This run uses the ASAP7 PDK with modified .lib files. The gates' delay, capacitance and power values were changed, so the results differ from those of the original ASAP7. The other PDK files (.lef, .gds, wire RC) are unchanged.

**src/rtl/uart_pkg.sv**
```systemverilog
// Shared UART definitions: default frame constants and the receiver state encoding.
package uart_pkg;

    localparam int UART_OVERSAMPLE = 16;
    localparam int UART_DATA_BITS  = 8;

    typedef enum logic [2:0] {
        IDLE   = 3'd0,
        START  = 3'd1,
        DATA   = 3'd2,
        PARITY = 3'd3,
        STOP   = 3'd4
    } uart_rx_state_e;

endpackage

```
**src/rtl/sync_2ff.sv**
```systemverilog
// Two-flop synchronizer for a single asynchronous bit, with a configurable reset value.
module sync_2ff #(
    parameter logic RESET_VAL = 1'b0
) (
    input  logic clk_in,
    input  logic rst_n,
    input  logic d,
    output logic q
);

    logic [1:0] sync_r;

    // Shift the asynchronous input through two flops
    always_ff @(posedge clk_in or negedge rst_n) begin
        if (!rst_n) begin
            sync_r <= {2{RESET_VAL}};
        end else begin
            sync_r <= {sync_r[0], d};
        end
    end

    assign q = sync_r[1];

endmodule

```
**src/rtl/uart_rx.sv**
```systemverilog
// UART receiver: oversampled 8N1 frame recovery into a valid/ready holding register.
// Define UART_RX_PARITY_EN to expect one even-parity bit between data and stop.
module uart_rx
    import uart_pkg::*;
#(
    parameter int OVERSAMPLE = UART_OVERSAMPLE,
    parameter int DATA_BITS  = UART_DATA_BITS
) (
    input  logic                 clk_in,
    input  logic                 rst_n,
    input  logic                 sample_tick,
    input  logic                 rxd,
    output logic [DATA_BITS-1:0] data_out,
    output logic                 data_valid,
    input  logic                 data_ready,
    output logic                 framing_error,
    output logic                 parity_error,
    output logic                 overrun,
    input  logic                 overrun_clr
);

    localparam int CNT_W = $clog2(OVERSAMPLE);
    localparam int IDX_W = $clog2(DATA_BITS + 1);
    localparam logic [CNT_W-1:0] CNT_ONE   = CNT_W'(1);
    localparam logic [CNT_W-1:0] HALF_LAST = CNT_W'(OVERSAMPLE / 2 - 1);
    localparam logic [CNT_W-1:0] BIT_LAST  = CNT_W'(OVERSAMPLE - 1);
    localparam logic [IDX_W-1:0] IDX_ONE   = IDX_W'(1);
    localparam logic [IDX_W-1:0] IDX_LAST  = IDX_W'(DATA_BITS - 1);

    function automatic logic even_parity(input logic [DATA_BITS-1:0] data);
        return ^data;
    endfunction

    uart_rx_state_e       state_r;
    logic [CNT_W-1:0]     cnt_r;
    logic [IDX_W-1:0]     bit_idx_r;
    logic [DATA_BITS-1:0] shift_r;
    logic [DATA_BITS-1:0] data_out_r;
    logic                 data_valid_r;
    logic                 framing_error_r;
    logic                 overrun_r;
    logic                 line_s;
    logic                 accept_s;

    sync_2ff #(.RESET_VAL(1'b1)) u_rxd_sync (
        .clk_in (clk_in),
        .rst_n  (rst_n),
        .d      (rxd),
        .q      (line_s)
    );

    assign accept_s = data_valid_r && data_ready;

`ifdef UART_RX_PARITY_EN
    logic parity_error_r;
    logic par_err_r;
`endif

    // Frame FSM, holding register and status flags; frame state moves only on sample ticks
    always_ff @(posedge clk_in or negedge rst_n) begin
        if (!rst_n) begin
            state_r         <= IDLE;
            cnt_r           <= '0;
            bit_idx_r       <= '0;
            shift_r         <= '0;
            data_out_r      <= '0;
            data_valid_r    <= 1'b0;
            framing_error_r <= 1'b0;
            overrun_r       <= 1'b0;
`ifdef UART_RX_PARITY_EN
            parity_error_r  <= 1'b0;
            par_err_r       <= 1'b0;
`endif
        end else begin
            framing_error_r <= 1'b0;
`ifdef UART_RX_PARITY_EN
            parity_error_r  <= 1'b0;
`endif
            if (accept_s) begin
                data_valid_r <= 1'b0;
            end
            if (overrun_clr) begin
                overrun_r <= 1'b0;
            end
            if (sample_tick) begin
                case (state_r)
                    IDLE: begin
                        if (!line_s) begin
                            state_r <= START;
                            cnt_r   <= '0;
                        end
                    end
                    START: begin
                        if (cnt_r == HALF_LAST) begin
                            cnt_r     <= '0;
                            bit_idx_r <= '0;
                            state_r   <= line_s ? IDLE : DATA;
                        end else begin
                            cnt_r <= cnt_r + CNT_ONE;
                        end
                    end
                    DATA: begin
                        if (cnt_r == BIT_LAST) begin
                            cnt_r   <= '0;
                            // LSB arrives first, so after DATA_BITS shifts it sits in bit 0
                            shift_r <= {line_s, shift_r[DATA_BITS-1:1]};
                            if (bit_idx_r == IDX_LAST) begin
                                bit_idx_r <= '0;
`ifdef UART_RX_PARITY_EN
                                state_r   <= PARITY;
`else
                                state_r   <= STOP;
`endif
                            end else begin
                                bit_idx_r <= bit_idx_r + IDX_ONE;
                            end
                        end else begin
                            cnt_r <= cnt_r + CNT_ONE;
                        end
                    end
`ifdef UART_RX_PARITY_EN
                    PARITY: begin
                        if (cnt_r == BIT_LAST) begin
                            cnt_r     <= '0;
                            par_err_r <= line_s ^ even_parity(shift_r);
                            state_r   <= STOP;
                        end else begin
                            cnt_r <= cnt_r + CNT_ONE;
                        end
                    end
`endif
                    STOP: begin
                        // Return to IDLE at mid stop bit so the next falling edge is caught early
                        if (cnt_r == BIT_LAST) begin
                            cnt_r   <= '0;
                            state_r <= IDLE;
                            if (!line_s) begin
                                framing_error_r <= 1'b1;
`ifdef UART_RX_PARITY_EN
                            end else if (par_err_r) begin
                                parity_error_r <= 1'b1;
`endif
                            end else if (!data_valid_r || accept_s) begin
                                data_out_r   <= shift_r;
                                data_valid_r <= 1'b1;
                            end else begin
                                overrun_r <= 1'b1;
                            end
                        end else begin
                            cnt_r <= cnt_r + CNT_ONE;
                        end
                    end
                    default: begin
                        state_r <= IDLE;
                        cnt_r   <= '0;
                    end
                endcase
            end
        end
    end

    assign data_out      = data_out_r;
    assign data_valid    = data_valid_r;
    assign framing_error = framing_error_r;
    assign overrun       = overrun_r;
`ifdef UART_RX_PARITY_EN
    assign parity_error  = parity_error_r;
`else
    assign parity_error  = 1'b0;
`endif

endmodule

```
**config.mk**
```make
export PLATFORM = asap7
export DESIGN_NAME = uart_rx
export DESIGN_NICKNAME = d
export VERILOG_FILES = /design/src/rtl/uart_pkg.sv /design/src/rtl/sync_2ff.sv /design/src/rtl/uart_rx.sv
export SDC_FILE = /design/constraint.sdc
export NUM_CORES = 1
export LEC_CHECK = 0
export ABC_AREA = 1
export BUFFER_PORTS_ARGS = -buffer_cell BUFx4_ASAP7_75t_R
export CAP_MARGIN = 20
export CORE_ASPECT_RATIO = 1.2
export CORE_UTILIZATION = 30
export CORNER = TC
export DETAILED_ROUTE_END_ITERATION = 10
export PLACE_DENSITY = 0.44
export SLEW_MARGIN = 30
export SYNTH_ARGS = -nofsm -noshare
export SYNTH_HDL_FRONTEND = slang
export SYNTH_SLANG_ARGS = --single-unit
export TC_NLDM_LIB_FILES = /design/modified/asap7sc7p5t_AO_RVT_TT_nldm_211120.lib /design/modified/asap7sc7p5t_INVBUF_RVT_TT_nldm_220122.lib /design/modified/asap7sc7p5t_OA_RVT_TT_nldm_211120.lib /design/modified/asap7sc7p5t_SIMPLE_RVT_TT_nldm_211120.lib /design/modified/asap7sc7p5t_SEQ_RVT_TT_nldm_220123.lib
```
**constraint.sdc**
```tcl
# times in ps, capacitances in fF
create_clock -name clk_in -period 280 [get_ports clk_in]
set_input_delay 0 -clock clk_in [delete_from_list [all_inputs] [get_ports clk_in]]
set_output_delay 0 -clock clk_in [all_outputs]
set_load 0.5 [all_outputs]
```
**asap7_excerpts/config.mk**
```make
# Excerpt of asap7/config.mk
# The design's config.mk overrides what is set with ?=.
export DONT_USE_CELLS          = *x1p*_ASAP7* *xp*_ASAP7*
export DONT_USE_CELLS          += SDF* ICG*
export IO_PLACER_H             ?= M4
export IO_PLACER_V             ?= M5
export MIN_ROUTING_LAYER       ?= M2
export MIN_CLK_ROUTING_LAYER   ?= M4
export MAX_ROUTING_LAYER       ?= M7
```
**asap7_excerpts/tech.lef**
```lef
# Excerpt of asap7/lef/asap7_tech_1x_201209.lef
LAYER M2
  TYPE ROUTING ;
  DIRECTION HORIZONTAL ;
  WIDTH 0.018 ;
  PITCH 0.045 0.036 ;
END M2
LAYER M3
  TYPE ROUTING ;
  DIRECTION VERTICAL ;
  PITCH 0.036 ;
  WIDTH 0.018 ;
END M3
LAYER M4
  TYPE ROUTING ;
  DIRECTION HORIZONTAL ;
  PITCH 0.048 ;
  WIDTH 0.024 ;
END M4
LAYER M5
  TYPE ROUTING ;
  DIRECTION VERTICAL ;
  PITCH 0.048 ;
  WIDTH 0.024 ;
END M5
LAYER M6
  TYPE ROUTING ;
  DIRECTION HORIZONTAL ;
  PITCH 0.064 ;
  WIDTH 0.032 ;
END M6
LAYER M7
  TYPE ROUTING ;
  DIRECTION VERTICAL ;
  PITCH 0.064 ;
  WIDTH 0.032 ;
  TYPE ROUTING ;
  DIRECTION VERTICAL ;
END M7
# Excerpt of asap7/lef/asap7sc7p5t_28_R_1x_220121a.lef
SITE asap7sc7p5t
  CLASS CORE ;
  SIZE 0.054 BY 0.270 ;
END asap7sc7p5t
```
**asap7_excerpts/setRC.tcl**
```tcl
# Excerpt of asap7/setRC.tcl
# kohm/um and fF/um, for estimates until the routed wires are extracted.
set_layer_rc -layer M2 -resistance 4.62311E-02 -capacitance 1.84542E-01
set_layer_rc -layer M3 -resistance 3.63251E-02 -capacitance 1.53955E-01
set_layer_rc -layer M4 -resistance 2.03083E-02 -capacitance 1.89434E-01
set_layer_rc -layer M5 -resistance 1.93005E-02 -capacitance 1.71593E-01
set_layer_rc -layer M6 -resistance 1.18619E-02 -capacitance 1.76146E-01
set_layer_rc -layer M7 -resistance 1.25311E-02 -capacitance 1.47030E-01
set_wire_rc -signal -resistance 3.23151E-02 -capacitance 1.73323E-01
set_wire_rc -clock -resistance 5.13971E-02 -capacitance 1.44549E-01
```
**asap7_excerpts/modified/cells.lib**
```liberty
/* Modified .lib (not the original ASAP7 values) */
/* An excerpt, not the whole library; the values are the modified ones that the flow read. Cells:
   for some kinds of gate, the type with the most total area after synthesis (run 1). Some cells of
   the worst setup path after layout (run 1) are included. Some of that path's arcs have their delay
   table, with only the index points near the path's slews and loads. Of an arc's conditions, only
   those that set its delay on the path are kept. The other tables are samples, cut to their first
   index points. Units and nominal conditions, the same in each file, are given once. Other cells,
   attributes and tables are omitted. */
/* /design/modified/asap7sc7p5t_AO_RVT_TT_nldm_211120.lib (modified) */
library (asap7sc7p5t_AO_RVT_TT_nldm_211120) {
  delay_model : table_lookup;
  capacitive_load_unit (1,ff);
  leakage_power_unit : "1pW";
  time_unit : "1ps";
  voltage_unit : "1V";
  nom_voltage : 0.7;
  lu_table_template (delay_template_7x7_x1) {
    variable_1 : input_net_transition;
    variable_2 : total_output_net_capacitance;
  }
  power_lut_template (power_template_7x7_x1) {
    variable_1 : input_transition_time;
    variable_2 : total_output_net_capacitance;
  }
  cell (AO22x1_ASAP7_75t_R) {
    area : 0.13122;
    pin (Y) {
      direction : output;
      function : "(A1 * A2) + (B1 * B2)";
      timing () {
        related_pin : "B1";
        timing_sense : positive_unate;
        timing_type : combinational;
        when : "(!A1 * A2 * B2)";
        cell_rise (delay_template_7x7_x1) {
          index_1 ("20, 40");
          index_2 ("0.72, 1.44, 2.88");
          values ( \
            "18.3195, 21.0923, 25.9405", \
            "21.1757, 24.0137, 28.9384" \
          );
        }
      }
    }
    pin (A1) {
      direction : input;
      capacitance : 0.242636;
      rise_capacitance : 0.242636;
      fall_capacitance : 0.242278;
    }
    pin (A2) {
      direction : input;
      capacitance : 0.265574;
      rise_capacitance : 0.262768;
      fall_capacitance : 0.265574;
    }
    pin (B1) {
      direction : input;
      capacitance : 0.258006;
      rise_capacitance : 0.258006;
      fall_capacitance : 0.254533;
    }
    pin (B2) {
      direction : input;
      capacitance : 0.275237;
      rise_capacitance : 0.275237;
      fall_capacitance : 0.275105;
    }
  }
  cell (AOI21x1_ASAP7_75t_R) {
    area : 0.11664;
    leakage_power () {
      value : 83.7929;
    }
    pin (Y) {
      direction : output;
      function : "(!A1 * !B) + (!A2 * !B)";
      internal_power () {
        related_pin : "B";
        when : "(!A1 * !A2)";
        rise_power (power_template_7x7_x1) {
          index_1 ("5, 10, 20");
          index_2 ("0.36, 0.72");
          values ( \
            "0.195316, 0.198355", \
            "0.190892, 0.194672", \
            "0.190691, 0.190644" \
          );
        }
      }
    }
    pin (A1) {
      direction : input;
      capacitance : 0.723138;
      rise_capacitance : 0.71424;
      fall_capacitance : 0.723138;
    }
    pin (A2) {
      direction : input;
      capacitance : 0.626138;
      rise_capacitance : 0.626138;
      fall_capacitance : 0.625602;
    }
    pin (B) {
      direction : input;
      capacitance : 0.737341;
      rise_capacitance : 0.737341;
      fall_capacitance : 0.73606;
    }
  }
}
/* /design/modified/asap7sc7p5t_INVBUF_RVT_TT_nldm_220122.lib (modified) */
library (asap7sc7p5t_INVBUF_RVT_TT_nldm_211120) {
  lu_table_template (delay_template_7x7_x1) {
    variable_1 : input_net_transition;
    variable_2 : total_output_net_capacitance;
  }
  cell (BUFx12f_ASAP7_75t_R) {
    area : 0.26244;
    leakage_power () {
      value : 663.021;
    }
    pin (Y) {
      direction : output;
      function : "A";
    }
    pin (A) {
      direction : input;
      capacitance : 1.92116;
      rise_capacitance : 1.92116;
      fall_capacitance : 1.91996;
    }
  }
  cell (BUFx2_ASAP7_75t_R) {
    area : 0.0729;
    pin (Y) {
      direction : output;
      function : "A";
      timing () {
        related_pin : "A";
        timing_sense : positive_unate;
        timing_type : combinational;
        cell_rise (delay_template_7x7_x1) {
          index_1 ("5, 10");
          index_2 ("1.44, 2.88");
          values ( \
            "18.853, 22.5442", \
            "20.832, 24.4456" \
          );
        }
      }
    }
    pin (A) {
      direction : input;
      capacitance : 0.438109;
      rise_capacitance : 0.438109;
      fall_capacitance : 0.438069;
    }
  }
  cell (INVx1_ASAP7_75t_R) {
    area : 0.04374;
    leakage_power () {
      value : 29.6721;
    }
    pin (Y) {
      direction : output;
      function : "!A";
      timing () {
        related_pin : "A";
        timing_sense : negative_unate;
        timing_type : combinational;
        cell_fall (delay_template_7x7_x1) {
          index_1 ("40, 80");
          index_2 ("5.76, 11.52");
          values ( \
            "45.9142, 70.288", \
            "61.7567, 89.1274" \
          );
        }
      }
    }
    pin (A) {
      direction : input;
      capacitance : 0.60133;
      rise_capacitance : 0.60133;
      fall_capacitance : 0.601058;
    }
  }
}
/* /design/modified/asap7sc7p5t_OA_RVT_TT_nldm_211120.lib (modified) */
library (asap7sc7p5t_OA_RVT_TT_nldm_211120) {
  lu_table_template (delay_template_7x7_x1) {
    variable_1 : input_net_transition;
    variable_2 : total_output_net_capacitance;
  }
  cell (OAI21x1_ASAP7_75t_R) {
    area : 0.11664;
    leakage_power () {
      value : 60.2366;
    }
    pin (Y) {
      direction : output;
      function : "(!A1 * !A2) + (!B)";
      timing () {
        related_pin : "A1";
        timing_sense : negative_unate;
        timing_type : combinational;
        cell_rise (delay_template_7x7_x1) {
          index_1 ("5, 10, 20");
          index_2 ("0.72, 1.44");
          values ( \
            "11.3648, 14.4995", \
            "13.0335, 16.1997", \
            "16.4947, 19.8253" \
          );
        }
      }
    }
    pin (A1) {
      direction : input;
      capacitance : 1.01228;
      rise_capacitance : 1.01228;
      fall_capacitance : 0.998316;
    }
    pin (A2) {
      direction : input;
      capacitance : 0.866772;
      rise_capacitance : 0.866772;
      fall_capacitance : 0.866704;
    }
    pin (B) {
      direction : input;
      capacitance : 1.13813;
      rise_capacitance : 1.13618;
      fall_capacitance : 1.13813;
    }
  }
}
/* /design/modified/asap7sc7p5t_SIMPLE_RVT_TT_nldm_211120.lib (modified) */
library (asap7sc7p5t_SIMPLE_RVT_TT_nldm_211120) {
  lu_table_template (delay_template_7x7_x1) {
    variable_1 : input_net_transition;
    variable_2 : total_output_net_capacitance;
  }
  power_lut_template (power_template_7x7_x1) {
    variable_1 : input_transition_time;
    variable_2 : total_output_net_capacitance;
  }
  cell (AND4x1_ASAP7_75t_R) {
    area : 0.10206;
    leakage_power () {
      value : 58.9618;
    }
    pin (Y) {
      direction : output;
      function : "(A * B * C * D)";
      timing () {
        related_pin : "A";
        timing_sense : positive_unate;
        timing_type : combinational;
        cell_rise (delay_template_7x7_x1) {
          index_1 ("5, 10");
          index_2 ("0.72, 1.44");
          values ( \
            "33.8127, 39.1089", \
            "35.262, 40.6034" \
          );
        }
      }
    }
    pin (A) {
      direction : input;
      capacitance : 0.576781;
      rise_capacitance : 0.575659;
      fall_capacitance : 0.576781;
    }
    pin (B) {
      direction : input;
      capacitance : 0.535945;
      rise_capacitance : 0.535945;
      fall_capacitance : 0.524934;
    }
    pin (C) {
      direction : input;
      capacitance : 0.532825;
      rise_capacitance : 0.532825;
      fall_capacitance : 0.520007;
    }
    pin (D) {
      direction : input;
      capacitance : 0.550746;
      rise_capacitance : 0.550746;
      fall_capacitance : 0.538158;
    }
  }
  cell (NAND2x1_ASAP7_75t_R) {
    area : 0.08748;
    leakage_power () {
      value : 47.4425;
    }
    pin (Y) {
      direction : output;
      function : "(!A) + (!B)";
      timing () {
        related_pin : "A";
        timing_sense : negative_unate;
        timing_type : combinational;
        cell_rise (delay_template_7x7_x1) {
          index_1 ("5, 10, 20");
          index_2 ("0.72, 1.44");
          values ( \
            "14.6317, 18.8112", \
            "17.0504, 21.3671", \
            "22.2085, 26.4438" \
          );
        }
      }
    }
    pin (A) {
      direction : input;
      capacitance : 0.861459;
      rise_capacitance : 0.861459;
      fall_capacitance : 0.829955;
    }
    pin (B) {
      direction : input;
      capacitance : 0.861588;
      rise_capacitance : 0.860293;
      fall_capacitance : 0.861588;
    }
  }
  cell (NOR2x1_ASAP7_75t_R) {
    area : 0.08748;
    leakage_power () {
      value : 48.4171;
    }
    pin (Y) {
      direction : output;
      function : "(!A * !B)";
      internal_power () {
        related_pin : "B";
        rise_power (power_template_7x7_x1) {
          index_1 ("5, 10, 20");
          index_2 ("0.72, 1.44");
          values ( \
            "0.166499, 0.169762", \
            "0.16122, 0.166241", \
            "0.157596, 0.160271" \
          );
        }
      }
    }
    pin (A) {
      direction : input;
      capacitance : 0.851156;
      rise_capacitance : 0.819182;
      fall_capacitance : 0.851156;
    }
    pin (B) {
      direction : input;
      capacitance : 0.864603;
      rise_capacitance : 0.864603;
      fall_capacitance : 0.862503;
    }
  }
  cell (NOR2x2_ASAP7_75t_R) {
    area : 0.1458;
    pin (Y) {
      direction : output;
      function : "(!A * !B)";
      timing () {
        related_pin : "A";
        timing_sense : negative_unate;
        timing_type : combinational;
        cell_rise (delay_template_7x7_x1) {
          index_1 ("20, 40");
          index_2 ("5.76, 11.52");
          values ( \
            "18.9699, 28.5992", \
            "23.1163, 33.1259" \
          );
        }
      }
    }
    pin (A) {
      direction : input;
      capacitance : 1.64117;
      rise_capacitance : 1.58324;
      fall_capacitance : 1.64117;
    }
    pin (B) {
      direction : input;
      capacitance : 1.74321;
      rise_capacitance : 1.74321;
      fall_capacitance : 1.73699;
    }
  }
  cell (OR2x2_ASAP7_75t_R) {
    area : 0.08748;
    leakage_power () {
      value : 112.639;
    }
    pin (Y) {
      direction : output;
      function : "(A) + (B)";
    }
    pin (A) {
      direction : input;
      capacitance : 0.420575;
      rise_capacitance : 0.41123;
      fall_capacitance : 0.420575;
    }
    pin (B) {
      direction : input;
      capacitance : 0.432234;
      rise_capacitance : 0.432234;
      fall_capacitance : 0.431234;
    }
  }
  cell (OR4x1_ASAP7_75t_R) {
    area : 0.10206;
    pin (Y) {
      direction : output;
      function : "(A) + (B) + (C) + (D)";
      timing () {
        related_pin : "B";
        timing_sense : positive_unate;
        timing_type : combinational;
        cell_fall (delay_template_7x7_x1) {
          index_1 ("40, 80");
          index_2 ("2.88, 5.76");
          values ( \
            "43.3501, 52.3972", \
            "49.6015, 58.902" \
          );
        }
      }
    }
    pin (A) {
      direction : input;
      capacitance : 0.494825;
      rise_capacitance : 0.494825;
      fall_capacitance : 0.491773;
    }
    pin (B) {
      direction : input;
      capacitance : 0.45804;
      rise_capacitance : 0.449091;
      fall_capacitance : 0.45804;
    }
    pin (C) {
      direction : input;
      capacitance : 0.454655;
      rise_capacitance : 0.445734;
      fall_capacitance : 0.454655;
    }
    pin (D) {
      direction : input;
      capacitance : 0.470803;
      rise_capacitance : 0.460477;
      fall_capacitance : 0.470803;
    }
  }
  cell (TIEHIx1_ASAP7_75t_R) {
    area : 0.04374;
    leakage_power () {
      value : 0.394575;
    }
    pin (H) {
      direction : output;
      function : "1";
    }
  }
  cell (XOR2x2_ASAP7_75t_R) {
    area : 0.16038;
    leakage_power () {
      value : 186.65;
    }
    pin (Y) {
      direction : output;
      function : "(A * !B) + (!A * B)";
      timing () {
        related_pin : "A";
        timing_sense : positive_unate;
        timing_type : combinational;
        when : "!B";
        cell_rise (delay_template_7x7_x1) {
          index_1 ("5, 10, 20");
          index_2 ("1.44, 2.88, 5.76");
          values ( \
            "25.533, 29.8633, 37.2847", \
            "26.8701, 31.1975, 38.6188", \
            "29.3494, 33.6566, 41.052" \
          );
        }
      }
    }
    pin (A) {
      direction : input;
      capacitance : 0.727461;
      rise_capacitance : 0.662926;
      fall_capacitance : 0.727461;
    }
    pin (B) {
      direction : input;
      capacitance : 0.767904;
      rise_capacitance : 0.767904;
      fall_capacitance : 0.761826;
    }
  }
}
/* /design/modified/asap7sc7p5t_SEQ_RVT_TT_nldm_220123.lib (modified) */
library (asap7sc7p5t_SEQ_RVT_TT_nldm_220123) {
  lu_table_template (delay_template_7x7) {
    variable_1 : input_net_transition;
    variable_2 : total_output_net_capacitance;
  }
  power_lut_template (passive_power_template_7x1) {
    variable_1 : input_transition_time;
  }
  cell (DFFASRHQNx1_ASAP7_75t_R) {
    area : 0.37908;
    leakage_power () {
      value : 178.904;
    }
    pin (QN) {
      direction : output;
      function : "IQN";
      timing () {
        related_pin : "CLK";
        timing_sense : non_unate;
        timing_type : rising_edge;
        cell_rise (delay_template_7x7) {
          index_1 ("20, 40");
          index_2 ("1.44, 2.88, 5.76");
          values ( \
            "55.4115, 63.0845, 75.7773", \
            "60.4184, 68.1012, 80.7976" \
          );
        }
      }
    }
    pin (CLK) {
      direction : input;
      capacitance : 0.347174;
      rise_capacitance : 0.347174;
      fall_capacitance : 0.345822;
      internal_power () {
        when : "(!D * !RESETN * !SETN * !QN)";
        rise_power (passive_power_template_7x1) {
          index_1 ("5, 10, 20");
          values ( \
            "0.19759, 0.19544, 0.191829" \
          );
        }
      }
    }
    pin (D) {
      direction : input;
      capacitance : 0.421259;
      rise_capacitance : 0.421259;
      fall_capacitance : 0.419066;
    }
    pin (RESETN) {
      direction : input;
      capacitance : 0.554842;
      rise_capacitance : 0.554842;
      fall_capacitance : 0.552993;
    }
    pin (SETN) {
      direction : input;
      capacitance : 0.809588;
      rise_capacitance : 0.80793;
      fall_capacitance : 0.809588;
    }
    ff (IQN,IQNN) {
      clear : "!SETN";
      clocked_on : "CLK";
      next_state : "!D";
      preset : "!RESETN";
    }
  }
}
```
# results with the modified .lib
[Cells and area after synthesis (run 1), for the excerpt's cell types]
Cells by type
  DFFASRHQNx1: number 32, total area 12.131 µm²
  AOI21x1: number 48, total area 5.599 µm²
  NOR2x1: number 25, total area 2.187 µm²
  INVx1: number 39, total area 1.706 µm²
  OAI21x1: number 4, total area 0.467 µm²
  NOR2x2: number 2, total area 0.292 µm²
  BUFx12f: number 1, total area 0.262 µm²
  NAND2x1: number 3, total area 0.262 µm²
  OR2x2: number 3, total area 0.262 µm²
  XOR2x2: number 1, total area 0.160 µm²
  BUFx2: number 2, total area 0.146 µm²
  AO22x1: number 1, total area 0.131 µm²
  AND4x1: number 1, total area 0.102 µm²
  OR4x1: number 1, total area 0.102 µm²
  TIEHIx1: number 1, total area 0.044 µm²
  other types (10): number 20, total area 2.435 µm²
  all cells: number 184, total area 26.288 µm²

[Slew, load and delay along the final worst setup path (run 1)]
Extracted parasitics: loads include the wires, and delays are computed at the effective capacitance, not at the whole load.
Start of the path
  path type: register -> register
  clock arrival at the launching flip-flop: 52.9 ps
Arc by arc
  DFFASRHQNx1: arc CLK -> QN, edges rise -> rise, input wire delay 0.0 ps, input transition 30.8 ps, load 4.04 fF, cell delay 70.7 ps
  INVx1: arc A -> Y, edges rise -> fall, input wire delay 0.2 ps, input transition 45.6 ps, load 5.92 fF, cell delay 48.4 ps
  OR4x1: arc B -> Y, edges fall -> fall, input wire delay 0.9 ps, input transition 64.3 ps, load 4.41 fF, cell delay 51.7 ps
  NOR2x2: arc A -> Y, edges fall -> rise, input wire delay 0.5 ps, input transition 34.4 ps, load 7.27 fF, cell delay 24.2 ps
  AO22x1: arc B1 -> Y, edges rise -> rise, input wire delay 0.3 ps, input transition 33.8 ps, load 0.46 fF, cell delay 19.2 ps
  BUFx2: arc A -> Y, edges rise -> rise, input wire delay 0.0 ps, input transition 8.1 ps, load 0.49 fF, cell delay 17.7 ps
End of the path
  data arrival time: 286.8 ps
  required time: 322.5 ps
  path slack: 35.7 ps

# results with the modified .lib
==> implementation parameters, run 1 <==
Parameter                              Value

Detailed routing
  Ratio of routed vias to standard cells    around 5.0
  Post-detailed-route DRC marker count    0
  Drt total wl    between 400 and 500 um
  Overall via count from detail_route    1,590
  Post-detailed-route wirelength per cell    1.33 um
  Initial drt markers    21
  First-pass DRT Iterations    2
  Antenna-violating nets left    0

Place
  Placed standard-cell area    30.8 sq um
  Detailed placement HPWL    about 320 um
  Number of buffer cells added on primary ports    16
  GPL Wtd Cong    0.519

Timing
  Least-Margin Pin Slew    125 ps
  RSZ-0062 raised after global routing    false
  Rel. slew slack    61.1%
  Number of hold-slack violations in the final timing report    0
  Fraction of the cycle the final worst path needs    between 80% and 90%
  Max Clock Freq    4090 MHz
  Worst clock skew    5.30 ps
  Final setup violating endpoints    0
  Hold_ws    9.28 ps
  Number of pins exceeding their max-slew limit in the final report    0
  Sum Neg Setup Slack    0 ps
  Final period demand of the worst path    about 240 ps

Synthesis
  Area share of the leading cell type in the synthesized netlist    46.1%
  Cell area after synthesis    26.3 sq um
  Count of synthesis-stage warnings from yosys    1
  Post-synthesis register bit count    32
  Unique cell type count in the Yosys netlist    25
  Most area-consuming cells after synthesis    DFFASRHQNx1_ASAP7_75t_R 46%, AOI21x1_ASAP7_75t_R 21%, NOR2x1_ASAP7_75t_R 8.3%
  Average instance area after synthesis    0.143 sq um
  Top cell type by total area after synthesis    DFFASRHQNx1_ASAP7_75t_R
  Synth Instances    approximately 180
  Sequential area share after synthesis    46.1%

Critical path
  Endpoint kind of the worst setup timing path    flip-flop
  Cells along the critical path    INVx1, OR4x1, NOR2x2, AO22x1, BUFx2
  Depth of the worst register-to-register path    5
  Delay of the slowest critical-path stage    71 ps
  Crit Path Category    reg -> reg
  CP startpoint kind    flip-flop
  Endpoint arrival time on the critical path    roughly 290 ps
  Largest driver fanout on the critical path    9
  Worst endpoint required time    323 ps
  Crit path max-delay cell type    DFFASRHQNx1_ASAP7_75t_R

Clock tree
  Worst-path clk slew    31 ps
  Number of clock sinks seen by CTS    32
  Root cell of the clock tree    BUFx2_ASAP7_75t_R
  Clock buffers created by TritonCTS    5
  Number of buffers between clock root and the deepest sink    2
  TritonCTS clock tree    built
  Clock latency on the worst-skew pair    53 ps
  Number of levels the H-tree was split into    2

Power
  Part of the total power dissipated in sequential elements    between 30 and 40%
  Leakage    12.4 nW
  Max IR drop VDD    3720 uV
  Psw    0.000167 W
  Share of power burned in combinational logic    43.5%
  Total power density per cell area    11,100 nW/um^2
  Net switching share of the total power    46.6%
  Clock Power Share    20.1%
  Cell-internal power    approximately 0.00019 W

Cells and area
  Number of antenna diodes    0
  Finished layout cell area    32.3 sq um
  Share of layout cells above drive strength 1    18.8%
  Net count of the finished layout    250
  Area Growth Syn to Fin    22.8%

Run
  # Max-Cap Violations    0

Floorplan
  Area of the die    129 sq um
  Die extent in y    12.3 um
  Standard cell core area    84.7 sq um
  Num rows    37
  Starting Density    31.0%
  # IOs    18
  Width of the die    10.5 um

Global route
  Via count of the first global-routing pass    1,602
  GR Util All Layers    4.52%
  Largest net degree at the start of global routing    33
  Wire length of the first global-routing pass    733 um
  Total global routing overflow    0

Status
  Status    completed

Hold path
  Worst Hold Class    in -> async
==> cells by family (layout without fill, tap and decap cells) <==
logic type	after synthesis	count (layout)	share of synthesized area, %
compound gates	57	57	25.8
xor+xnor	1	1	0.610
buf+inv	47	77	9.60
flops	32	32	46.1
other cells	2	33	0.333
simple gates	45	45	17.5
==> power by group through the flow <==
stage / Clock (W) / Sequential (W) / Combinational, W
detailed placement: 0 / 0.000135 / 0.000156
global placement: 0 / 0.000135 / 0.000157
finish: 0.0000721 / 0.000131 / 0.000156
CTS: 0.0000752 / 0.000132 / 0.000158
global route: 0.0000796 / 0.000134 / 0.000170
floorplan: 0 / 0.000129 / 0.000141
==> metrics by stage <==
stage                     cells  utilization [%]  worst slack, ps  power [W]
after CTS                   319             38.1             31.2   0.000365
final                       319             38.1             35.7   0.000359
after global routing        319             38.1             24.9   0.000383
after detailed placement    300             36.4             41.7   0.000290
after global placement      300             36.4             39.7   0.000291
after floorplan             215                -             59.5   0.000269
==> cell type report <==
| class | instances | area (sq um) |
|---|---|---|
| tap | 74 | 2.16 |
| inverter | 42 | 1.88 |
| multi-input combinational | 103 | 11.5 |
| fill | 456 | 52.4 |
| sequential | 32 | 12.1 |
| timing repair buffer | 27 | 2.43 |
| clock inverter | 1 | 0.0583 |
| tie | 33 | 1.44 |
| clock buffer | 7 | 0.642 |
==> critical path, delay by kind of cell, from the launching register on <==
kind | cells | cell delay, ps
simple gates | 2 | 76
flops | 1 | 71
buf+inv | 2 | 66
compound gates | 1 | 19
==> worst paths after layout <==
kind	end	startpoint	slack (ps)
min reg2reg	u_rxd_sync.sync_r[1]	u_rxd_sync.sync_r[0]	44
min in group clk_in	bit_idx_r[3]	sample_tick	12
max in group asynchronous	u_rxd_sync.sync_r[1]	rst_n	215
max	overrun	state_r[1]	36
min	state_r[1]	rst_n	9
max reg2reg	overrun	state_r[1]	36
==> repair_timing <==
| action | 4_1_cts | 5_1_grt |
|---|---|---|
| hold buffers | 11 | 0 |
| hold endpoints to repair | 41 | 0 |
| resized for setup | 0 | 0 |
| setup buffers | 0 | 0 |
==> Yosys cell counts <==
cell / instances
AND4x1_ASAP7_75t_R: 1
AO21x1_ASAP7_75t_R: 2
AO22x1_ASAP7_75t_R: 1
AO31x2_ASAP7_75t_R: 1
AOI211x1_ASAP7_75t_R: 1
AOI21x1_ASAP7_75t_R: 48
BUFx12f_ASAP7_75t_R: 1
BUFx2_ASAP7_75t_R: 2
BUFx3_ASAP7_75t_R: 1
BUFx6f_ASAP7_75t_R: 1
DFFASRHQNx1_ASAP7_75t_R: 32
INVx1_ASAP7_75t_R: 39
INVx2_ASAP7_75t_R: 3
NAND2x1_ASAP7_75t_R: 3
NOR2x1_ASAP7_75t_R: 25
NOR2x2_ASAP7_75t_R: 2
NOR3x1_ASAP7_75t_R: 7
OAI21x1_ASAP7_75t_R: 4
OR2x2_ASAP7_75t_R: 3
OR3x1_ASAP7_75t_R: 2
OR3x2_ASAP7_75t_R: 1
OR4x1_ASAP7_75t_R: 1
TIEHIx1_ASAP7_75t_R: 1
TIELOx1_ASAP7_75t_R: 1
XOR2x2_ASAP7_75t_R: 1
==> registers in the layout, summed over array words and instances, names as in the netlist <==
register and flops:
framing_error 1, bit_idx_r 4, shift_r 8, data_valid 1, data_out 8, u_rxd_sync.sync_r 2
state_r 3, overrun 1, cnt_r 4
==> metal layers <==
layer | vias up | track usage (%) | routed length [um]
M1 | 663 | - | -
M2 | 871 | 8.72 | 161
M3 | 42 | 9.89 | 228
M4 | 14 | 1.73 | 19
M5 | 0 | 1.58 | 14
M6 | 0 | 0 | 0
M7 | - | 0 | 0
==> cells in the final DEF, fill, tap and decap left out, types with 2 or more instances in the layout <==
cell,instances
AO21x1_ASAP7_75t_R,2
AOI21x1_ASAP7_75t_R,48
BUFx2_ASAP7_75t_R,17
BUFx4_ASAP7_75t_R,16
DFFASRHQNx1_ASAP7_75t_R,32
INVx1_ASAP7_75t_R,39
INVx2_ASAP7_75t_R,4
NAND2x1_ASAP7_75t_R,3
NOR2x1_ASAP7_75t_R,25
NOR2x2_ASAP7_75t_R,2
NOR3x1_ASAP7_75t_R,7
OAI21x1_ASAP7_75t_R,4
OR2x2_ASAP7_75t_R,3
OR3x1_ASAP7_75t_R,2
TIEHIx1_ASAP7_75t_R,32
Note: power is estimated with default switching activity, not from simulation.
==> inputs of run 2 (changes only) <==
--- a/config.mk
+++ b/config.mk
@@ -9,10 +9,11 @@
 export BUFFER_PORTS_ARGS = -buffer_cell BUFx4_ASAP7_75t_R
 export CAP_MARGIN = 20
 export CORE_ASPECT_RATIO = 1.2
-export CORE_UTILIZATION = 30
+export CORE_UTILIZATION = 45
 export CORNER = TC
+export CTS_BUF_LIST = BUFx8_ASAP7_75t_R
 export DETAILED_ROUTE_END_ITERATION = 10
-export PLACE_DENSITY = 0.44
+export PLACE_DENSITY = 0.61
 export SLEW_MARGIN = 30
 export SYNTH_ARGS = -nofsm -noshare
 export SYNTH_HDL_FRONTEND = slang
# results with the modified .lib
==> implementation parameters, run 2 (synthesis results as in run 1) <==
Parameter                              Value

Detailed routing
  M3 wire len    204 um (-11%)
  Amount of wire on M4 after detailed routing    23 um (+21%)
  Drt total wl    385 um (-9.2%)
  Top layer reached by signal wires    M5
  Post-detailed-route wirelength per cell    1.27 um (-4.4%)
  Overall via count from detail_route    1,604 (+0.88%)
  Post-detailed-route DRC marker count    0 (unchanged)
  First-pass DRT Iterations    2 (unchanged)
  Antenna-violating nets left    0 (unchanged)
  Initial drt markers    10 (-52%)
  Ratio of routed vias to standard cells    5.29 (+6.2%)
  Total routed wire length on the M2 layer    147 um (-8.7%)

Cells and area
  Most common cell after layout, fill and taps aside    AOI21x1_ASAP7_75t_R
  Number of antenna diodes    0 (unchanged)
  Most frequent cells in the layout    48 x AOI21x1_ASAP7_75t_R, 39 x INVx1_ASAP7_75t_R, 32 x DFFASRHQNx1_ASAP7_75t_R, 32 x TIEHIx1_ASAP7_75t_R, 25 x NOR2x1_ASAP7_75t_R
  Non-filler instance count after layout    303 (-5.0%)
  Net count of the finished layout    248 (-0.80%)
  Filler cells    315 (-31%)
  Share of layout cells above drive strength 1    18.1% (-0.67 points)
  Area Growth Syn to Fin    23.0% (about the same)

Timing
  Number of hold-slack violations in the final timing report    0 (unchanged)
  Final period demand of the worst path    244 ps (-0.699 ps)
  Worst clock skew    2.06 ps (-3.24 ps)
  Number of pins exceeding their max-slew limit in the final report    0 (unchanged)
  Least-Margin Pin Slew    123 ps (-1.65 ps)
  RSZ-0062 raised after global routing    false
  Final setup violating endpoints    0 (unchanged)
  Max Clock Freq    4100 MHz (+0.29%)
  Sum Neg Setup Slack    0 ps (unchanged)
  Fraction of the cycle the final worst path needs    87.0% (-0.25 points)
  Rel. slew slack    61.6% (+0.52 points)

Critical path
  Delay of the slowest critical-path stage    66 ps (-5 ps)
  CP startpoint kind    flip-flop
  Cells along the critical path    INVx1, OR4x1, NOR2x2, AO22x1, BUFx2
  Endpoint arrival time on the critical path    278 ps (-8 ps)
  Endpoint kind of the worst setup timing path    flip-flop
  Crit path max-delay cell type    DFFASRHQNx1_ASAP7_75t_R
  Largest driver fanout on the critical path    9 (unchanged)
  Critical R2R Launch    state_r[1]
  Critical Path Source    state_r[1]
  Worst endpoint required time    315 ps (-8 ps)
  Crit Path Category    reg -> reg

Floorplan
  Starting Density    47.0% (+16 points)
  # IOs    18 (unchanged)
  Width of the die    8.98 um (-15%)
  Area of the die    93.1 sq um (-28%)
  Standard cell core area    56.0 sq um (-34%)
  Num rows    30 (-19%)
  Die extent in y    10.4 um (-15%)

Global route
  Largest net degree at the start of global routing    33 (unchanged)
  Via count of the first global-routing pass    1,595 (-0.44%)
  Wire length of the first global-routing pass    672 um (-8.3%)
  Total global routing overflow    0 (unchanged)
  GR Util All Layers    5.59% (+1.1 points)

Place
  Post-Place Cells    286 (-4.7%)
  Detailed placement HPWL    303 um (-6.8%)
  GPL Wtd Cong    0.510 (-1.8%)
  Number of buffer cells added on primary ports    16 (unchanged)

Power
  Max IR drop VDD    3390 uV (-8.9%)
  Total power density per cell area    12,500 nW/um^2 (+12%)
  Leakage    13.0 nW (+5.4%)

Clock tree
  Postcts setup bufs    0 (unchanged)
  Hold buffer count at cts    9 (-2)
  Number of buffers between clock root and the deepest sink    2 (unchanged)
  Post-cts gate resize count    0 (unchanged)
  Clock latency on the worst-skew pair    50 ps (-3 ps)
  Root cell of the clock tree    BUFx8_ASAP7_75t_R
  Number of levels the H-tree was split into    2 (unchanged)
  TritonCTS clock tree    built
  Number of clock sinks seen by CTS    32 (unchanged)
  Worst-path clk slew    14 ps (-17 ps)
  Clock buffers created by TritonCTS    5 (unchanged)

Hold path
  Worst Hold Class    in -> reg
  Worst hold start    sample_tick

Run
  # Max-Cap Violations    0 (unchanged)

Status
  Status    completed
-- run 2: per-layer routing --
| layer | track usage, % | up-vias |
|---|---|---|
| M1 | - | 659 |
| M6 | 0 | 0 |
| M3 | 11.9 | 45 |
| M4 | 1.86 | 10 |
| M5 | 1.90 | 0 |
| M7 | 0 | - |
| M2 | 11.5 | 890 |
-- run 2: power breakdown --
group          total (W)  switching [W]  internal [W]
Clock           0.000116      0.0000388     0.0000771
Combinational   0.000156       0.000103     0.0000527
Sequential      0.000132      0.0000263      0.000106
Total           0.000404       0.000168      0.000236
-- run 2: final cells by class --
type / instances / area, sq um / share of cell area, %
Clock buffer: 7 / 1.22 / 3.79
Clock inverter: 1 / 0.0583 / 0.180
Inverter: 42 / 1.88 / 5.82
Multi-Input combinational cell: 103 / 11.5 / 35.7
Sequential cell: 32 / 12.1 / 37.5
Tap cell: 60 / 1.75 / 5.41
Tie cell: 33 / 1.44 / 4.47
Timing Repair Buffer: 25 / 2.29 / 7.08
-- run 2: final timing paths --
path,endpoint,slack [ps],cells past startpoint
max,overrun,36,5
min,framing_error,5,3
max reg2reg,overrun,36,5
min reg2reg,u_rxd_sync.sync_r[1],44,1
max in group asynchronous,u_rxd_sync.sync_r[0],211,3
min in group asynchronous,shift_r[7],17,3
-- run 2: per-stage QoR --
step	area [sq um]	hold slack, ps	total power, W	util, %	worst slack [ps]
4_1_cts	32.3	5.01	0.000408	57.7	38.4
5_1_grt	32.3	4.79	0.000424	57.7	29.1
2_1_floorplan	27.6	-24.0	0.000269	-	59.5
3_5_place_dp	30.4	15.5	0.000289	54.3	46.8
6_report	32.3	5.25	0.000404	57.7	36.4
3_3_place_gp	30.4	15.5	0.000287	54.3	50.4
-- run 2: worst max-delay path: cells and delay by family (launching register included) --
kind	cells	cell delay, ps
AOI/OAI and AO/OA	1	20
DFF	1	66
and+or+nand+nor	2	74
buffers and inverters	2	67
==> inputs of run 3 (changes only) <==
--- a/config.mk
+++ b/config.mk
@@ -5,7 +5,7 @@
 export SDC_FILE = /design/constraint.sdc
 export NUM_CORES = 1
 export LEC_CHECK = 0
-export ABC_AREA = 1
+export ABC_AREA = 0
 export BUFFER_PORTS_ARGS = -buffer_cell BUFx4_ASAP7_75t_R
 export CAP_MARGIN = 20
 export CORE_ASPECT_RATIO = 1.2
# results with the modified .lib
==> implementation parameters, run 3 <==
Parameter                              Value

Synthesis
  Most common cell in the netlist    DFFASRHQNx1_ASAP7_75t_R
  Area share of the leading cell type in the synthesized netlist    48.9% (+2.8 points)
  Sequential area share after synthesis    48.9% (+2.8 points)
  Asr flop ratio synth    100% (unchanged)
  Count of synthesis-stage warnings from yosys    1 (unchanged)
  Commonest cells post-synth    32 x DFFASRHQNx1_ASAP7_75t_R, 19 x INVx1_ASAP7_75t_R, 19 x NAND2x1_ASAP7_75t_R, 15 x OA21x2_ASAP7_75t_R, 12 x AND2x2_ASAP7_75t_R
  Cell area after synthesis    24.8 sq um (-5.7%)
  Post-synthesis register bit count    32 (unchanged)
  Top cell type by total area after synthesis    DFFASRHQNx1_ASAP7_75t_R
  Most area-consuming cells after synthesis    DFFASRHQNx1_ASAP7_75t_R 49%, NAND2x1_ASAP7_75t_R 6.7%, OA21x2_ASAP7_75t_R 6.2%
  Unique cell type count in the Yosys netlist    32 (+28%)
  Most common flop cell mapped by yosys    DFFASRHQNx1_ASAP7_75t_R
  Average instance area after synthesis    0.156 sq um (+9.1%)
  Synth Instances    159 (-14%)

Detailed routing
  First-pass DRT Iterations    2 (unchanged)
  Total routed wire length on the M2 layer    147 um (unchanged)
  Antenna-violating nets left    0 (unchanged)
  Post-detailed-route DRC marker count    0 (unchanged)
  Post-detailed-route wirelength per cell    1.39 um (+9.1%)
  Ratio of routed vias to standard cells    5.46 (+3.1%)
  Amount of wire on M4 after detailed routing    17 um (-26%)
  Drt total wl    395 um (+2.6%)
  Overall via count from detail_route    1,556 (-3.0%)
  Initial drt markers    7 (-3)
  M3 wire len    217 um (+6.4%)

Timing
  Final setup violating endpoints    0 (unchanged)
  Least-Margin Pin Slew    120 ps (-2.93 ps)
  Number of hold-slack violations in the final timing report    0 (unchanged)
  Max Clock Freq    3720 MHz (-9.3%)
  Worst clock skew    1.92 ps (-0.144 ps)
  RSZ-0062 raised after global routing    false
  Rel. slew slack    62.5% (+0.92 points)
  Post-layout worst setup margin    11.4 ps (-25.0 ps)
  Hold_ws    4.85 ps (-0.400 ps)
  Final period demand of the worst path    269 ps (+25.0 ps)
  Number of pins exceeding their max-slew limit in the final report    0 (unchanged)
  Fraction of the cycle the final worst path needs    95.9% (+8.9 points)

Hold path
  Depth of the worst hold-timing path    5 (+2)
  Worst Hold Class    in -> reg

Power
  Clock Power Share    25.7% (-3.0 points)
  Max IR drop VDD    2980 uV (-12%)
  Net switching share of the total power    37.7% (-3.9 points)
  Psw    0.000140 W (-16%)
  Cell-internal power    0.000232 W (-1.7%)
  Total power density per cell area    11,900 nW/um^2 (-4.6%)
  Share of power burned in combinational logic    42.5% (+4.0 points)
  Leakage    16.5 nW (+27%)
  Part of the total power dissipated in sequential elements    31.8% (-1.0 points)

Critical path
  Depth of the worst register-to-register path    5 (unchanged)
  Endpoint kind of the worst setup timing path    flip-flop
  Endpoint arrival time on the critical path    304 ps (+26 ps)
  CP startpoint kind    flip-flop
  Worst endpoint required time    316 ps (about the same)
  Crit Path Category    reg -> reg
  Largest driver fanout on the critical path    8 (-1)

Floorplan
  Num rows    29 (-3.3%)
  Area of the die    88.9 sq um (-4.6%)
  Standard cell core area    52.4 sq um (-6.4%)
  Width of the die    8.77 um (-2.3%)
  Die extent in y    10.1 um (-2.3%)
  # IOs    18 (unchanged)
  Starting Density    47.3% (+0.32 points)

Clock tree
  Number of levels the H-tree was split into    2 (unchanged)
  Number of clock sinks seen by CTS    32 (unchanged)
  Clock buffers created by TritonCTS    5 (unchanged)
  Worst-path clk slew    14 ps (about the same)
  Clock latency on the worst-skew pair    50 ps (about the same)
  TritonCTS clock tree    built
  Number of buffers between clock root and the deepest sink    2 (unchanged)
  Root cell of the clock tree    BUFx8_ASAP7_75t_R

Global route
  GR Util All Layers    6.19% (+0.60 points)
  Total global routing overflow    0 (unchanged)
  Largest net degree at the start of global routing    33 (unchanged)
  Wire length of the first global-routing pass    698 um (+3.9%)
  Via count of the first global-routing pass    1,584 (-0.69%)

Place
  Detailed placement HPWL    306 um (+1.3%)
  Worst slack at placement    -4.59 ps (-51.4 ps)
  GPL Wtd Cong    0.508 (-0.35%)
  Number of buffer cells added on primary ports    16 (unchanged)

Cells and area
  Area Growth Syn to Fin    26.1%
  Share of layout cells above drive strength 1    38.3% (+20 points)
  Net count of the finished layout    232 (-6.5%)
  Number of antenna diodes    0 (unchanged)
  Most frequent cells in the layout    32 x DFFASRHQNx1_ASAP7_75t_R, 32 x TIEHIx1_ASAP7_75t_R, 20 x INVx1_ASAP7_75t_R

Run
  # Max-Cap Violations    0 (unchanged)

Status
  Status    completed
[run 3: changes by cell type in the layout (fill, tap and decap cells not counted), sizes merged, moves of 6 or more]
cell	previous run	this run
AOI21	48	8
NOR2	27	1
INV	43	23
NAND2	3	19
OA21	0	15
AND2	0	12
BUF	32	43
NOR3	7	1
OR3	3	9
[run 3: final timing paths]
kind,startpoint,endpoint,slack (ps)
min in group asynchronous,rst_n,shift_r[1],16
min reg2reg,u_rxd_sync.sync_r[0],u_rxd_sync.sync_r[1],46
max reg2reg,state_r[1],state_r[2],11
max in group asynchronous,rst_n,u_rxd_sync.sync_r[1],212
min,sample_tick,cnt_r[2],5
max,state_r[1],state_r[2],11
[run 3: area by class of cell]
class                           count  area [sq um]
Tie cell                           33          1.44
Inverter                           21          1.25
Tap cell                           58          1.69
Multi-Input combinational cell     95          10.1
Clock buffer                        5         0.875
Clock inverter                      3         0.160
Sequential cell                    32          12.1
Fill cell                         280          21.2
Timing Repair Buffer               38          3.60
[run 3: worst max-delay path, cell delays in order (launching register included)]
cell and delay (ps):
DFFASRHQNx1_ASAP7_75t_R 77, AND2x2_ASAP7_75t_R 50, OA211x2_ASAP7_75t_R 41, OR4x1_ASAP7_75t_R 39, INVx1_ASAP7_75t_R 26, AO21x1_ASAP7_75t_R 20
[run 3: power groups by stage]
stage	sequential, W	clock [W]	combinational, W
global placement	0.000119	0	0.000151
detailed placement	0.000120	0	0.000155
CTS	0.000119	0.0000971	0.000158
floorplan	0.000115	0	0.000137
finish	0.000118	0.0000956	0.000158
global route	0.000120	0.000102	0.000166
[run 3: repair_timing]
action | in CTS | in global routing
hold endpoints to repair | 35 | 0
endpoints found under the setup margin | 8 | 0
resized for setup | 0 | 0
setup buffers | 2 | 0
hold buffers | 9 | 0
[run 3: layer usage]
metal	up-vias	share of wire, %	global-route usage [%]
M7	-	0	0
M6	0	0	0
M5	0	3.0	1.92
M4	14	4.3	1.86
M3	59	55	13.6
M2	862	37	12.6
M1	621	-	-
[run 3: logic make-up (layout without fill, tap and decap cells)]
family	after synthesis	after routing	share of synthesized area (%)
other cells	2	33	0.353
buf+inv	30	67	10.0
simple gates	53	53	21.2
xor+xnor	1	1	0.647
compound gates	41	41	18.9
flops	32	32	48.9
[run 3: through the flow]
step | cells | util (%) | setup TNS, ps | power (W) | area (sq um)
CTS | 285 | 59.6 | 0 | 0.000373 | 31.2
finish | 285 | 59.6 | 0 | 0.000372 | 31.2
floorplan | 190 | - | 0 | 0.000252 | 26.1
detailed placement | 266 | 55.8 | -24.0 | 0.000275 | 29.3
global placement | 266 | 55.8 | -0.112 | 0.000270 | 29.3
global route | 285 | 59.6 | 0 | 0.000389 | 31.2
